--- src/rtl/gate_pkg.sv ---
`default_nettype none
// ---------------------------------------------------------------------------
// gate_pkg : shared types, sizes and the golden equation of the 5-input gate
// Revision : 1.0
// ---------------------------------------------------------------------------
package gate_pkg;

    localparam int N_VEC = 32;
    localparam int VEC_W = 5;

    typedef enum logic [2:0] {
        ST_IDLE   = 3'd0,
        ST_DRIVE  = 3'd1,
        ST_SETTLE = 3'd2,
        ST_CHECK  = 3'd3,
        ST_DONE   = 3'd4
    } gate_state_t;

    // vec = {a,b,c,d,e}, a is the MSB
    function automatic logic gate_expected(input logic [VEC_W-1:0] vec);
        return ((vec[4] & vec[3]) ^ (vec[2] | vec[1])) | vec[0];
    endfunction

endpackage : gate_pkg
`default_nettype wire

--- src/rtl/gate_exerciser.sv ---
`default_nettype none
// ---------------------------------------------------------------------------
// gate_exerciser : walks all 32 input vectors through the gate under test
//                  and scores its output against the golden equation.
// Revision       : 1.0
// ---------------------------------------------------------------------------
module gate_exerciser
    import gate_pkg::*;
#(
    parameter int SETTLE_CYCLES = 2,
    parameter int ERR_W         = 6
) (
    input  logic             i_clk,
    input  logic             i_rst,
    input  logic             i_start,
    input  logic             i_y,
    output logic             o_a,
    output logic             o_b,
    output logic             o_c,
    output logic             o_d,
    output logic             o_e,
    output logic             o_busy,
    output logic             o_done,
    output logic             o_pass,
    output logic [ERR_W-1:0] o_err_cnt,
    output logic             o_fail_valid,
    output logic [VEC_W-1:0] o_fail_vec
);

    localparam int               c_SET_W    = (SETTLE_CYCLES > 1) ? $clog2(SETTLE_CYCLES) : 1;
    localparam logic [c_SET_W-1:0] c_SET_LAST = c_SET_W'((SETTLE_CYCLES > 0) ? SETTLE_CYCLES - 1 : 0);
    localparam logic [VEC_W-1:0] c_VEC_LAST = VEC_W'(N_VEC - 1);

    gate_state_t        r_state;
    logic [VEC_W-1:0]   r_vec;
    logic [c_SET_W-1:0] r_set_cnt;
    logic [VEC_W-1:0]   r_stim;
    logic               r_busy;
    logic               r_done;
    logic               r_pass;
    logic [ERR_W-1:0]   r_err_cnt;
    logic               r_fail_valid;
    logic [VEC_W-1:0]   r_fail_vec;

    logic               w_mismatch;
    logic [ERR_W-1:0]   w_err_next;

    // The count including the current CHECK lets the last vector's miss reach o_pass
    assign w_mismatch = (i_y != gate_expected(r_vec));
    assign w_err_next = r_err_cnt + ERR_W'(w_mismatch);

    always_ff @(posedge i_clk) begin
        if (i_rst) begin
            r_state      <= ST_IDLE;
            r_vec        <= '0;
            r_set_cnt    <= '0;
            r_stim       <= '0;
            r_busy       <= 1'b0;
            r_done       <= 1'b0;
            r_pass       <= 1'b0;
            r_err_cnt    <= '0;
            r_fail_valid <= 1'b0;
            r_fail_vec   <= '0;
        end else begin
            r_done <= 1'b0;
            case (r_state)
                ST_IDLE: begin
                    r_busy <= 1'b0;
                    r_stim <= '0;
                    if (i_start) begin
                        r_state      <= ST_DRIVE;
                        r_busy       <= 1'b1;
                        r_vec        <= '0;
                        r_err_cnt    <= '0;
                        r_fail_valid <= 1'b0;
                        r_fail_vec   <= '0;
                        r_pass       <= 1'b0;
                    end
                end
                ST_DRIVE: begin
                    r_set_cnt <= '0;
                    if (SETTLE_CYCLES == 0) begin
                        r_state <= ST_CHECK;
                    end else begin
                        r_state <= ST_SETTLE;
                    end
                end
                ST_SETTLE: begin
                    if (r_set_cnt == c_SET_LAST) begin
                        r_state <= ST_CHECK;
                    end else begin
                        r_set_cnt <= r_set_cnt + c_SET_W'(1);
                    end
                end
                ST_CHECK: begin
                    r_err_cnt <= w_err_next;
                    if (w_mismatch && !r_fail_valid) begin
                        r_fail_valid <= 1'b1;
                        r_fail_vec   <= r_vec;
                    end
                    if (r_vec == c_VEC_LAST) begin
                        r_state <= ST_DONE;
                        r_done  <= 1'b1;
                        r_stim  <= '0;
                        r_pass  <= (w_err_next == '0);
                    end else begin
                        r_vec   <= r_vec + VEC_W'(1);
                        r_stim  <= r_vec + VEC_W'(1);
                        r_state <= ST_DRIVE;
                    end
                end
                ST_DONE: begin
                    r_busy  <= 1'b0;
                    r_state <= ST_IDLE;
                end
                default: begin
                    r_state <= ST_IDLE;
                end
            endcase
        end
    end

    assign o_a          = r_stim[4];
    assign o_b          = r_stim[3];
    assign o_c          = r_stim[2];
    assign o_d          = r_stim[1];
    assign o_e          = r_stim[0];
    assign o_busy       = r_busy;
    assign o_done       = r_done;
    assign o_pass       = r_pass;
    assign o_err_cnt    = r_err_cnt;
    assign o_fail_valid = r_fail_valid;
    assign o_fail_vec   = r_fail_vec;

endmodule : gate_exerciser
`default_nettype wire

--- config.mk ---
export PLATFORM = asap7
export DESIGN_NAME = gate_exerciser
export DESIGN_NICKNAME = d
export VERILOG_FILES = /design/src/rtl/gate_pkg.sv /design/src/rtl/gate_exerciser.sv
export SDC_FILE = /design/constraint.sdc
export NUM_CORES = 1
export LEC_CHECK = 0
export BUFFER_PORTS_ARGS = -buffer_cell BUFx4_ASAP7_75t_R
export CORE_MARGIN = 1
export CORE_UTILIZATION = 55
export CORNER = TC
export DETAILED_ROUTE_END_ITERATION = 6
export HOLD_SLACK_MARGIN = 12.0
export PLACE_DENSITY_LB_ADDON = 0.08
export RECOVER_POWER = 25
export SETUP_SLACK_MARGIN = 2.0
export SLEW_MARGIN = 20
export SYNTH_ARGS = -nofsm -noshare
export SYNTH_HDL_FRONTEND = slang
export SYNTH_SLANG_ARGS = --single-unit
--- constraint.sdc ---
# times in ps, capacitances in fF
create_clock -name i_clk -period 630 [get_ports i_clk]
set_input_delay 63 -clock i_clk [delete_from_list [all_inputs] [get_ports i_clk]]
set_output_delay 63 -clock i_clk [all_outputs]
set_load 2 [all_outputs]
Word-level counts from Yosys, hierarchy flattened
Cells that the tools add are included.
Widths: inputs -> output; s select.

cells by class
  bitwise gates (word level) = 5
  reductions and logical operators = 13
  multiplexer cells = 23
  equality and inequality tests = 11
  $add $sub $neg = 3

operator list
  operator             number
  $pmux 5 s2           3
  $mux 5               4
  $pmux 3 s4           1
  $pmux 6 s2           1
  $ne 2x2->1 const B   5
  $mux 3               3
  $reduce_and 3->1     3
  $pmux 1 s2           4
  $add 6x1->6          1
  $eq 3x2->1 const B   2
  $logic_not 6->1      1
  $mux 1               6
  $mux 6               1
  $reduce_bool 2->1    3
  $add 5x1->5 const B  1
  $eq 5x5->1 const B   1
  $reduce_and 2->1     2
  $eq 3x1->1 const B   1
  $eq 3x3->1 const B   1
  $logic_not 3->1      1
  $or 1x1->1           2
  $reduce_or 2->1      1
  $add 1x1->1 const B  1
  $and 1x1->1          1
  5 further kinds      5

storage, ports and cells
  output and inout bits = 20
  word-level logic and storage cells = 65
  input port bits = 4
  register bits after elaboration = 29

Longest topological paths before layout
Gate-level depths: netlist (run 1).

  depth in word-level cells = 8
  depth in mapped cells = 8
  gate-level depth less buffers = 6

Worst setup path before layout (run 1)
OpenSTA, ideal clock, no wires.

  path type = register -> register
  start point = reg r_vec[1]
  end point = reg r_err_cnt[5] (netlist: o_err_cnt[5])
  cell stages (with the launch flop) = 9
  clock period less this slack = 278.9 ps
  path buffers = 2
  path slack = 351.1 ps
  arrival = 260.6 ps
  cell sequence = DFFHQNx1 > BUFx6f > OA211x2 > OA21x2 > XOR2x2 > BUFx6f > NOR2x1 > AND4x1 > OA21x2

on the way
  word-level cells in the longest chain between the ends = 6

ends and longest elaborated chain
  item                    RTL line               source
  from (decl)             gate_exerciser.sv:35   logic [VEC_W-1:0] r_vec;
  from (signal assigned)  gate_exerciser.sv:107  r_vec <= r_vec + VEC_W'(1);
  $or 1x1->1              gate_pkg.sv:21         return ((vec[4] & vec[3]) ^ (vec[2] | vec[1])) | vec[0];
  $xor 1x1->1             gate_pkg.sv:21
  $or 1x1->1              gate_pkg.sv:21
  $ne 1x1->1              gate_exerciser.sv:49   assign w_mismatch = (i_y != gate_expected(r_vec));
  $add 6x1->6             gate_exerciser.sv:50   assign w_err_next = r_err_cnt + ERR_W'(w_mismatch);
  $pmux 6 s2              gate_exerciser.sv:66   case (r_state)
  to (signal assigned)    gate_exerciser.sv:96   r_err_cnt <= w_err_next;
  to (decl)               gate_exerciser.sv:41   logic [ERR_W-1:0] r_err_cnt;

Every way passes these cells.
A chain may end at the register's enable or synchronous reset.

Worst setup path after layout (run 1)
  start point = reg r_state[2]
  end point = reg r_vec[1]

on the way
  word-level cells in the longest chain between the ends = 3

ends and longest elaborated chain
  item                                                                     RTL line              source
  from (decl)                                                              gate_exerciser.sv:34  gate_state_t r_state;
  from (signal assigned)                                                   gate_exerciser.sv:54  r_state <= ST_IDLE;
  from (signal assigned)                                                   gate_exerciser.sv:71  r_state <= ST_DRIVE;
  from (signal assigned)                                                   gate_exerciser.sv:83  r_state <= ST_CHECK;
  $eq 3x2->1 / $logic_not 3->1 (equally long branches)                     gate_exerciser.sv:66
  $ne 2x2->1 (no source line) / $reduce_bool 2->1 (equally long branches)  --
  $reduce_and 3->1 (no source line)                                        --

Parallel ways exist; a longest one is shown, timed or not.

==> summary.md, run 1 <==
| Metric | Value |
|---|---|
| Total grt overflow | 0 |
| Post-detail-place hpwl | 285 µm |
| Die Area | between 60 and 70 µm² |
| GPL Wtd Cong | 0.502 |
| Period Utilization, post-route | 51.7% |
| Nets | 202 |
| Worst hold path type | input pin to register |
| Clock period minus worst slack | around 330 ps |
| Register-to-register setup slack | 304 ps |
| Data required, critical path | 666 ps |
| Seq pwr share | 54.6% |
| Sequential share of the synthesized area | a little under two fifths |
| Nature of the critical path endpoint | register |
| Cts hold-fix bufs | 0 |
| Routed M3 length | between 150 and 200 µm |
| Max-slew violation count | 0 |
| First-pass DRT Iterations | 2 |
| Run status | finished clean |
| Switch Pwr | 0.0000313 W |
| Die height | between 8 and 9 µm |
| Min-Delay Startpoint | i_rst |
| Part of the power in combinational logic | ~18% |
| Start point of the critical path | r_state[2]$_SDFFE_PP0P_ |
| WL M2 | approximately 150 µm |
| Maximum vdd drop | 1.28 mV |
| Fmax | 3070 MHz |
| Cell Rows | 23 |
| Clk root buf | BUFx2 |
| Fill cells | 214 |
| Share of layout cells above drive strength 1 | 32.3% |
| Max incr delay on CP | 74 ps |
| IO buf count | 23 |
| Worst hold slack | 55.8 ps |
| M4 wire length | 33 µm |
| Crit-path cells | INVx1 -> OR3x1 -> OR3x1 -> AND2x2 -> AO21x1 -> AOI21x1 |
| Postcts setup bufs | 0 |
| Clock power share | 27.6% |
| Avg Cell Area, Syn | 0.124 µm² |
| CTS tree | built |
| Most frequent cells in the layout | 29 x INVx1, 29 x DFFHQNx1, 23 x BUFx4 |
| Vias in the first global route | around 1.5k |
| Kind of critical path | register to register |
| Final setup violation count | 0 |
| H-tree lvl count | 2 |
| Post-synth net total | 182 |
| Crit-path most repeated cell | OR3x1 |
| Vias after detailed routing | 1506 |
| Netlist Area Pre-Place | 22.0 µm² |
| Max Root-Sink Buffers | 2 |
| Vias/cell | 6.17 |
| Rel. slew slack | 62.2% |
| Critical-path cell with the highest stage delay | OR3x1 |
| MaxCap Viol Count | 0 |
| Drt drc | 0 |
| RSZ-0062 raised after global routing | no |
| Initial Utilization | 56.7% |
| P_leak | 24.6 nW |
| Clk sinks | 29 |
| Cells after Synth | 178 |
| TritonCTS buffer count | 5 |
| Drt total wl | 380 µm |
| CORE AREA | 38.9 µm² |
| Routed WL per cell | approximately 1.6 µm |
| Critical R2R Launch | r_state[2]$_SDFFE_PP0P_ |
| Clock skew | 3.81 ps |
| Crit path launch type | register |
| Iter 0 DRT Violations | 34 |
| First-pass GRT wire length | 632 µm |
| Total negative slack | 0 ps |
| Overall Global Routing Usage | 7.26% |
| CTS resizes | 0 |
| Largest net degree at the start of global routing | 28 |
| Clock latency on the worst-skew pair | 49 ps |
| Total power divided by cell area | around 4300 mW/mm² |
| Crit path max fanout | 15 |
| Internal power | 0.0000781 W |
| Switch share | 28.6% |
| Crit path DAT | 361 ps |
| I/O pin count | 24 |
| Post-synth cell types | 26 |
| Die X | 8.33 µm |
| Final antenna-violating net count | 0 |
| Yosys reg bits | 29 |
| Ant diodes | 0 |
| Fin. Hold Viols | 0 |
| Number of synthesis warnings | 1 |
| Slew @ Worst Pin | 121 ps |
| Area Growth Syn to Fin | 15.2% |
| Reg clk slew, reported paths | approximately 26 ps |
worst paths after layout:
check / cells after the start / end
worst max-delay path: 6 / r_vec[1]$_SDFFE_PP0P_
worst max register to register: 6 / r_vec[1]$_SDFFE_PP0P_
worst min-delay path: 2 / o_err_cnt[2]$_SDFFE_PP0P_
worst min register to register: 2 / o_fail_vec[0]$_SDFFE_PP0P_
per-stage QoR:
step	total power (W)	setup WS (ps)	util, %	instances	area [µm²]
2_1_floorplan	0.0000798	351	-	178	22.0
3_3_place_gp	0.0000815	307	63.9	237	24.8
3_5_place_dp	0.0000817	305	63.9	237	24.8
4_1_cts	0.000110	303	65.3	244	25.4
5_1_grt	0.000113	290	65.3	244	25.4
6_report	0.000109	304	65.3	244	25.4
kinds of logic after synthesis:
logic type	Yosys count	share of synthesized area (%)
AO/OA/AOI/OAI	49	24.9
XOR/XNOR	5	3.64
buffers and inverters	39	9.79
flip-flops	29	38.4
AND/OR/NAND/NOR	56	23.3
final cells by class:
class,instances,area [µm²],share of cell area (%)
inverter,29,1.27,4.99
clock buffer,7,0.554,2.18
tap,46,1.34,5.28
multi-input combinational,110,11.4,45.0
sequential,29,8.46,33.3
timing repair buffer,23,2.35,9.24
worst max-delay path: cells and delay by family, from the launching register on:
kind | cells | cell delay [ps]
AOI/OAI and AO/OA | 2 | 35
buffers and inverters | 1 | 25
DFF | 1 | 72
and+or+nand+nor | 3 | 178
synthesized netlist by cell type:
cell      number  area, µm²
AOI21x1        6      0.700
DFFHQNx1      29       8.46
NOR2x2         1      0.146
AND5x1         1      0.117
AND2x2         7      0.612
NAND2x1        5      0.437
XNOR2x2        4      0.642
OR2x2          3      0.262
BUFx3          1     0.0875
AND3x1         3      0.262
INVx1         29       1.27
NOR2x1        12       1.05
OR4x1          3      0.306
OA211x2        5      0.583
AO21x1        10      0.875
AND4x1         2      0.204
AO32x1         1      0.117
NOR3x1         1      0.160
OA21x2        13       1.33
AOI211x1       3      0.525
OAI21x1        8      0.933
OAI22x1        3      0.437
XOR2x2         1      0.160
OR3x1         18       1.57
BUFx6f         2      0.292
BUFx2          7      0.510
metal layers:
layer / GRT usage [%] / up-vias / share of wire [%]
M6: 0 / 0 / 0
M3: 14.5 / 83 / 49
M5: 2.99 / 0 / 3.7
M7: 0 / - / 0
M2: 15.4 / 775 / 38
M4: 2.60 / 18 / 8.7
M1: - / 630 / -
flip-flops by register name, indices dropped and copies added, names as in the netlist:
| register | cells |
|---|---|
| o_err_cnt | 6 |
| r_vec | 5 |
| r_state | 3 |
| o_done | 1 |
| o_pass | 1 |
| o_fail_valid | 1 |
| o_fail_vec | 5 |
| r_set_cnt | 1 |
| o_busy | 1 |
| r_stim | 5 |
power by group through the flow:
stage	Combinational (W)	Sequential, W	Clock, W
3_3_place_gp	0.0000194	0.0000620	0
2_1_floorplan	0.0000191	0.0000607	0
6_report	0.0000195	0.0000597	0.0000302
3_5_place_dp	0.0000195	0.0000622	0
5_1_grt	0.0000205	0.0000599	0.0000321
4_1_cts	0.0000196	0.0000597	0.0000306
Power figures use the tool's default switching activity.
==> inputs of run 2 (changes only) <==
--- a/config.mk
+++ b/config.mk
@@ -5,9 +5,10 @@
 export SDC_FILE = /design/constraint.sdc
 export NUM_CORES = 1
 export LEC_CHECK = 0
+export ABC_AREA = 1
 export BUFFER_PORTS_ARGS = -buffer_cell BUFx4_ASAP7_75t_R
 export CORE_MARGIN = 1
-export CORE_UTILIZATION = 55
+export CORE_UTILIZATION = 52
 export CORNER = TC
 export DETAILED_ROUTE_END_ITERATION = 6
 export HOLD_SLACK_MARGIN = 12.0
==> constraint.sdc (replaced) <==
# times in ps, capacitances in fF
create_clock -name i_clk -period 260 [get_ports i_clk]
set_input_delay 26 -clock i_clk [delete_from_list [all_inputs] [get_ports i_clk]]
set_output_delay 26 -clock i_clk [all_outputs]
set_load 2 [all_outputs]
==> run 2 against run 1 <==
- the flow now finishes with violations (setup timing)
- synthesized cell count grew 6.7%
- highest routed layer unchanged
- sequential power grew 130%
- combinational power grew to 2.5 times the previous value
- non-clock buffer count grew 38
- core utilization grew 6.8 points
- cell count grew 24%
- critical path type unchanged
- first-iteration DRC count shrank 76%
- sequential share of layout area shrank 5.6 points
- final area grew 20%
- via count grew 14%
- synthesized area grew 2.4%
- clock power grew to 3.8 times the previous value
==> summary.md, run 2 <==
| Metric | Value |
|---|---|
| Nets | 257 (was 202) |
| Switch Pwr | 0.0000811 W (was 0.0000313 W) |
| Post-synth net total | 194 (was 182) |
| Total power divided by cell area | 9980 mW/mm² (was 4310 mW/mm²) |
| Avg Cell Area, Syn | 0.119 µm² (was 0.124 µm²) |
| P_leak | 34.4 nW (was 24.6 nW) |
| Complex-gate fraction of the synthesized area | 20.1% (was 24.9%) |
| IO buf count | 23 (unchanged) |
| Area Growth Syn to Fin | 35.3% (was 15.2%) |
| Seq pwr share | 45.8% (was 54.6%) |
| Kind of critical path | register to register (unchanged) |
| I/O pin count | 24 (unchanged) |
| Vias after detailed routing | 1714 (was 1506) |
| Netlist Area Pre-Place | 22.6 µm² (was 22.0 µm²) |
| Run status | complete, but fails checks (was finished clean) |
| Clock skew | 4.60 ps (was 3.81 ps) |
| Nature of the critical path endpoint | register (unchanged) |
| Design Power | 0.000305 W (was 0.000109 W) |
| Worst hold path type | input pin to register (unchanged) |
| Final cell count without fillers | 302 (was 244) |
| CTS tree | built (unchanged) |
| Synth area leader | DFFHQNx1 (unchanged) |
| Total grt overflow | 0 (unchanged) |
| Switch share | 26.6% (was 28.6%) |
| PnR worst setup slack | -18.3 ps (was 304 ps) |
| Max Root-Sink Buffers | 2 (unchanged) |
| Clock latency on the worst-skew pair | 52 ps (was 49 ps) |
| Maximum vdd drop | 3.07 mV (was 1.28 mV) |
| Placed cells | 281 (was 237) |
| Cell Rows | 24 (was 23) |
| Post-synth cell types | 22 (was 26) |
| Vias/cell | 5.68 (was 6.17) |
| Sequential share of the synthesized area | 37.5% (was 38.4%) |
| Number of flip-flops in the largest register | 6 (unchanged) |
| Post-detail-place hpwl | 317 µm (was 285 µm) |
| RSZ-0062 raised after global routing | yes (was no) |
| Largest net degree at the start of global routing | 16 (was 28) |
| Final setup violation count | 11 (was 0) |
| Clk sinks | 29 (unchanged) |
| Period Utilization, post-route | 107% (was 51.7%) |
| Commonest non-fill, non-tap cell in the layout | INVx1 |
| Crit path max fanout | 4 (was 15) |
| Overall Global Routing Usage | 7.32% (was 7.26%) |
| Synth top area cells | DFFHQNx1 37%, AOI21x1 8.3%, INVx1 7.2% (was DFFHQNx1 38%, OR3x1 7.1%, OA21x2 6.0%) |
| Iter 0 DRT Violations | 8 (was 34) |
| Failing checks | setup timing |
| Share of layout cells above drive strength 1 | 44.1% (was 32.3%) |
| Drt drc | 0 (unchanged) |
| Core Util, Final | 72.1% (was 65.3%) |
| Die height | 8.59 µm (was 8.33 µm) |
| Clock period minus worst slack | 278 ps (was 326 ps) |
| Routed WL per cell | 1.37 µm (was 1.56 µm) |
| Yosys reg bits | 29 (unchanged) |
| Asr flop ratio synth | 0% (unchanged) |
| Reg clk slew, reported paths | 32 ps (was 26 ps) |
| MaxCap Viol Count | 0 (unchanged) |
| Post-synthesis adder-cell area fraction | 0% (unchanged) |
| First-pass GRT wire length | 707 µm (was 632 µm) |
| Commonest cells post-synth | 37 x INVx1, 29 x DFFHQNx1, 17 x NOR2x1 (was 29 x DFFHQNx1, 29 x INVx1, 18 x OR3x1) |
| Die X | 8.59 µm (was 8.33 µm) |
| Die Area | 73.8 µm² (was 69.4 µm²) |
| Vias in the first global route | 1639 (was 1462) |
| Fill cells | 227 (was 214) |
| Number of synthesis warnings | 1 (unchanged) |
| Max-slew violation count | 0 (unchanged) |
| Placement Cell Area | 28.5 µm² (was 24.8 µm²) |
| Part of the power in combinational logic | 16.0% (was 17.8%) |
| First-pass DRT Iterations | 2 (unchanged) |
| Most common cell in the netlist | INVx1 |
| Design area | 30.5 µm² (was 25.4 µm²) |
| Data required, critical path | 298 ps (was 666 ps) |
| Drt total wl | 415 µm (was 380 µm) |
| Initial Utilization | 53.3% (was 56.7%) |
| Simple-gate area share of the yosys netlist | 30.9% (was 23.3%) |
| Clock power share | 38.2% (was 27.6%) |
| Most frequent cells in the layout | 32 x INVx1, 29 x DFFHQNx1, 28 x BUFx3 (was 29 x INVx1, 29 x DFFHQNx1, 23 x BUFx4) |
| Final antenna-violating net count | 0 (unchanged) |
| Fmax | 3590 MHz (was 3070 MHz) |
| Clk root buf | BUFx2 (unchanged) |
| Internal power | 0.000224 W (was 0.0000781 W) |
| GPL Wtd Cong | 0.482 (was 0.502) |
| CORE AREA | 42.3 µm² (was 38.9 µm²) |
| Cells after Synth | 190 (was 178) |
| Largest family of logic cells by synthesized area | simple AND/OR/NAND/NOR gates (was compound AO/OA/AOI/OAI gates) |
| Worst hold slack | 21.3 ps (was 55.8 ps) |
| Crit path DAT | 316 ps (was 361 ps) |
| H-tree lvl count | 2 (unchanged) |
| Slew @ Worst Pin | 106 ps (was 121 ps) |
| Rel. slew slack | 66.8% (was 62.2%) |
| TritonCTS buffer count | 5 (unchanged) |
| Ant diodes | 0 (unchanged) |
| Crit path launch type | register (unchanged) |
| Xor and xnor area share after synthesis | 2.26% (was 3.64%) |
| Synth top area share | 37.5% (was 38.4%) |
| Ys flop type | DFFHQNx1 (unchanged) |
| Fin. Hold Viols | 0 (unchanged) |
## run 2: cell count changes in the layout (fill, tap and decap cells not counted), sizes merged, moves of 4 or more
cell,delta
NAND3,+4
OR3,-10
NOR2,+6
OAI21,-4
XNOR2,-4
OA211,-5
AOI21,+10
AND2,+9
BUF,+38
AND3,+9
NAND2,+8
INV,+10
## run 2: power groups by stage
| stage | Combinational, W | Sequential, W | Clock (W) |
|---|---|---|---|
| floorplan | 0.0000333 | 0.000146 | 0 |
| global placement | 0.0000471 | 0.000145 | 0 |
| detailed placement | 0.0000476 | 0.000145 | 0 |
| CTS | 0.0000488 | 0.000139 | 0.000118 |
| global route | 0.0000512 | 0.000140 | 0.000121 |
| finish | 0.0000488 | 0.000139 | 0.000116 |
## run 2: logic make-up (layout without fill, tap and decap cells)
logic type             count (synthesis)  count (layout)
buffers and inverters                 43             107
flip-flops                            29              29
AO/OA/AOI/OAI                         42              42
XOR/XNOR                               3               3
AND/OR/NAND/NOR                       73              73
## run 2: worst max-delay path, cell delays in order, from the launching register on
cell and delay, ps:
DFFHQNx1 71, AND2x2 32, AOI21x1 17, NAND3x2 18
AOI21x1 25, BUFx3 27, AOI21x1 13, NOR2x1 17
AOI21x1 18, NAND3x1 13, AOI21x1 13
## run 2: what timing repair did
item,in CTS,in global routing
endpoints found under the hold margin,13,0
pin swaps,6,2
setup buffers,2,2
hold buffers,9,0
resized for setup,2,3
setup endpoints to repair,14,17
## run 2: cell type report
cell class	count	area, µm²	share of cell area, %
Multi-Input combinational cell	118	12.3	40.4
Sequential cell	29	8.46	27.7
Timing Repair Buffer	61	5.53	18.1
Inverter	38	1.81	5.92
Tap cell	48	1.40	4.58
Clock buffer	7	0.919	3.01
Clock inverter	1	0.0729	0.239
## run 2: final timing paths
path | cells past startpoint | slack (ps) | to | startpoint
max reg2reg | 10 | -18 | o_pass$_SDFFE_PP0P_ | r_vec[2]$_SDFFE_PP0P_
min reg2reg | 2 | 66 | o_pass$_SDFFE_PP0P_ | o_pass$_SDFFE_PP0P_
max | 10 | -18 | o_pass$_SDFFE_PP0P_ | r_vec[2]$_SDFFE_PP0P_
min | 4 | 21 | r_vec[4]$_SDFFE_PP0P_ | i_start
## run 2: layer usage
metal	vias to the layer above	track usage, %	wire length [µm]
M7	-	0	0
M6	0	0	0
M5	0	2.13	9
M4	18	2.58	21
M3	65	15.2	217
M2	912	15.4	167
M1	719	-	-
## run 2: through the flow
stage | setup TNS, ps | worst slack (ps)
after floorplan | -167 | -30.2
after global placement | -68.3 | -10.6
after detailed placement | -118 | -16.7
after CTS | -132 | -17.3
after global routing | -253 | -29.7
final | -137 | -18.3
==> inputs of run 3 (changes only) <==
--- a/config.mk
+++ b/config.mk
@@ -8,10 +8,12 @@
 export ABC_AREA = 1
 export BUFFER_PORTS_ARGS = -buffer_cell BUFx4_ASAP7_75t_R
 export CORE_MARGIN = 1
-export CORE_UTILIZATION = 52
+export CORE_UTILIZATION = 55
 export CORNER = TC
+export CTS_BUF_LIST = BUFx2_ASAP7_75t_R
 export DETAILED_ROUTE_END_ITERATION = 6
 export HOLD_SLACK_MARGIN = 12.0
+export MAX_ROUTING_LAYER = M5
 export PLACE_DENSITY_LB_ADDON = 0.08
 export RECOVER_POWER = 25
 export SETUP_SLACK_MARGIN = 2.0
==> constraint.sdc (replaced) <==
# times in ps, capacitances in fF
create_clock -name i_clk -period 317 [get_ports i_clk]
set_input_delay 31.7 -clock i_clk [delete_from_list [all_inputs] [get_ports i_clk]]
set_output_delay 31.7 -clock i_clk [all_outputs]
set_load 2 [all_outputs]
==> run 3 against run 2 <==
- largest power group unchanged
- the run now ends clean
- sequential power shrank 17%
- combinational power shrank 35%
- non-clock buffer count shrank 32
- clock power shrank 49%
- worst setup slack gained 33 ps
- via count shrank 9.2%
- highest routed layer unchanged
==> summary.md, run 3 (same netlist as run 2, synthesis figures left out) <==
| Metric | Value |
|---|---|
| IO buf count | 23 (unchanged) |
| Total power divided by cell area | 7680 mW/mm² (was 9980 mW/mm²) |
| End of the worst hold path | r_stim[4]$_SDFFE_PP0P_ (was r_vec[4]$_SDFFE_PP0P_) |
| Nets | 225 (was 257) |
| Crit path max fanout | 4 (unchanged) |
| Nature of the critical path endpoint | register (unchanged) |
| Period Utilization, post-route | 95.5% (was 107%) |
| Crit path DAT | 339 ps (was 316 ps) |
| Commonest non-fill, non-tap cell in the layout | INVx1 (unchanged) |
| Reg2reg end | o_pass$_SDFFE_PP0P_ (unchanged) |
| P_leak | 27.4 nW (was 34.4 nW) |
| Largest net degree at the start of global routing | 16 (unchanged) |
| Worst hold path type | input pin to register (unchanged) |
| Clk sinks | 29 (unchanged) |
| Vias in the first global route | 1477 (was 1639) |
| Die height | 8.41 µm (was 8.59 µm) |
| Routed M3 length | 179 µm (was 217 µm) |
| Critical R2R Launch | r_vec[2]$_SDFFE_PP0P_ (unchanged) |
| Number of flip-flops in the largest register | 6 (unchanged) |
| Ant diodes | 0 (unchanged) |
| Reg clk slew, reported paths | 30 ps (was 32 ps) |
| Slew @ Worst Pin | 101 ps (was 106 ps) |
| Overall Global Routing Usage | 8.98% (was 7.32%) |
| Design Power | 0.000207 W (was 0.000305 W) |
| Crit path launch type | register (unchanged) |
| Max-slew violation count | 0 (unchanged) |
| Min-Delay Startpoint | i_rst (was i_start) |
| Total grt overflow | 0 (unchanged) |
| Rel. slew slack | 68.4% (was 66.8%) |
| Clk root buf | BUFx2 (unchanged) |
| Initial Utilization | 57.0% (was 53.3%) |
| Kind of critical path | register to register (unchanged) |
| H-tree lvl count | 2 (unchanged) |
| TritonCTS buffer count | 5 (unchanged) |
| Final antenna-violating net count | 0 (unchanged) |
| Total negative slack | 0 ps (was -137 ps) |
| Iter 0 DRT Violations | 7 (was 8) |
| I/O pin count | 24 (unchanged) |
| Routed WL per cell | 1.34 µm (was 1.37 µm) |
| MaxCap Viol Count | 0 (unchanged) |
| RSZ-0062 raised after global routing | no (was yes) |
| Final setup violation count | 0 (was 11) |
| First-pass DRT Iterations | 2 (unchanged) |
| Hold path cells | 3 (was 4) |
| Clock period minus worst slack | 303 ps (was 278 ps) |
| Fmax | 3300 MHz (was 3590 MHz) |
| Cell Rows | 23 (was 24) |
| Die Area | 70.6 µm² (was 73.8 µm²) |
| Die X | 8.41 µm (was 8.59 µm) |
| Drt drc | 0 (unchanged) |
| Data required, critical path | 353 ps (was 298 ps) |
| Register-to-register setup slack | 14 ps (was -18 ps) |
| CORE AREA | 39.6 µm² (was 42.3 µm²) |
| Clock latency on the worst-skew pair | 50 ps (was 52 ps) |
| CTS tree | built (unchanged) |
| Most frequent cells in the layout | 37 x INVx1, 29 x DFFHQNx1, 23 x BUFx4 (was 32 x INVx1, 29 x DFFHQNx1, 28 x BUFx3) |
| Vias/cell | 5.81 (was 5.68) |
| WL M2 | 145 µm (was 167 µm) |
| Worst reg-to-reg path cell count | 8 (was 10) |
| Post-detail-place hpwl | 287 µm (was 317 µm) |
| Maximum vdd drop | 2.49 mV (was 3.07 mV) |
| Max Root-Sink Buffers | 2 (unchanged) |
| Run status | finished clean (was complete, but fails checks) |
| Fin. Hold Viols | 0 (unchanged) |
| First-pass GRT wire length | 608 µm (was 707 µm) |
| Vias after detailed routing | 1556 (was 1714) |
| Share of layout cells above drive strength 1 | 32.0% (was 44.1%) |
| GPL Wtd Cong | 0.530 (was 0.482) |
| Clock skew | 5.40 ps (was 4.60 ps) |
| Drt total wl | 360 µm (was 415 µm) |
| Area Growth Syn to Fin | 19.4% (was 35.3%) |
| M4 wire length | 23 µm (was 21 µm) |
run 3: cell types whose count changed in the layout (fill, tap and decap cells not counted), moves of 3 or more:
| cell | previous run | this run |
|---|---|---|
| BUFx2 | 15 | 8 |
| BUFx3 | 28 | 4 |
| INVx1 | 32 | 37 |
| INVx2 | 4 | 1 |
run 3: area by class of cell:
cell class                 count  area, µm²
clock inverter                 2      0.131
inverter                      38       1.71
timing repair buffer          29       2.84
multi-input combinational    118       12.0
fill                         234       12.6
clock buffer                   6      0.437
sequential                    29       8.46
tap                           46       1.34
run 3: critical path, cell delays in order (launching register included):
cell and delay, ps:
DFFHQNx1 73, AND2x2 33, OAI21x1 16, OAI21x1 31
AOI21x1 36, NAND3x1 35, XOR2x1 35, NAND3x1 15
AOI21x1 13
run 3: where the power goes:
| part | switching, W | leakage, nW | internal [W] |
|---|---|---|---|
| sequential | 0.00000330 | 6.37 | 0.000112 |
| clock | 0.0000381 | 0.537 | 0.0000212 |
| combinational | 0.0000200 | 20.5 | 0.0000120 |
run 3: routing by layer:
layer  part of all wire [%]  global-route usage (%)  up-vias
M1                        -                       -      656
M2                       40                    14.4      829
M3                       50                    13.9       56
M4                      6.4                    2.88       15
M5                      3.1                    2.33        0
M6                        0                       -        0
M7                        0                       -        -
run 3: repair_timing:
| action | CTS | global route |
|---|---|---|
| resized for setup | 0 | 0 |
| endpoints found under the setup margin | 0 | 1 |
| setup buffers | 0 | 1 |
| endpoints found under the hold margin | 11 | 1 |
| hold buffers | 1 | 1 |
run 3: worst max path at each step:
stage | start | endpoint | slack (ps) | depth (start not counted)
after floorplan | r_vec[4]$_SDFFE_PP0P_ | o_pass$_SDFFE_PP0P_ | 25 | 9
after global placement | r_vec[1]$_SDFFE_PP0P_ | o_pass$_SDFFE_PP0P_ | 23 | 8
after detailed placement | r_vec[1]$_SDFFE_PP0P_ | o_pass$_SDFFE_PP0P_ | 14 | 8
after CTS | r_vec[1]$_SDFFE_PP0P_ | o_pass$_SDFFE_PP0P_ | 11 | 8
after global routing | r_vec[2]$_SDFFE_PP0P_ | o_pass$_SDFFE_PP0P_ | 2 | 8
final | r_vec[2]$_SDFFE_PP0P_ | o_pass$_SDFFE_PP0P_ | 14 | 8
run 3: metrics by stage:
step / instance area, µm² / instances / worst slack (ps) / util [%] / hold WS, ps
floorplan: 22.6 / 190 / 24.9 / - / 47.9
CTS: 26.8 / 266 / 11.4 / 67.7 / 13.6
global placement: 26.1 / 257 / 23.1 / 66.1 / 66.2
global route: 26.9 / 268 / 1.60 / 68.1 / 23.4
detailed placement: 26.1 / 257 / 13.6 / 66.1 / 66.8
finish: 26.9 / 268 / 14.4 / 68.1 / 24.8
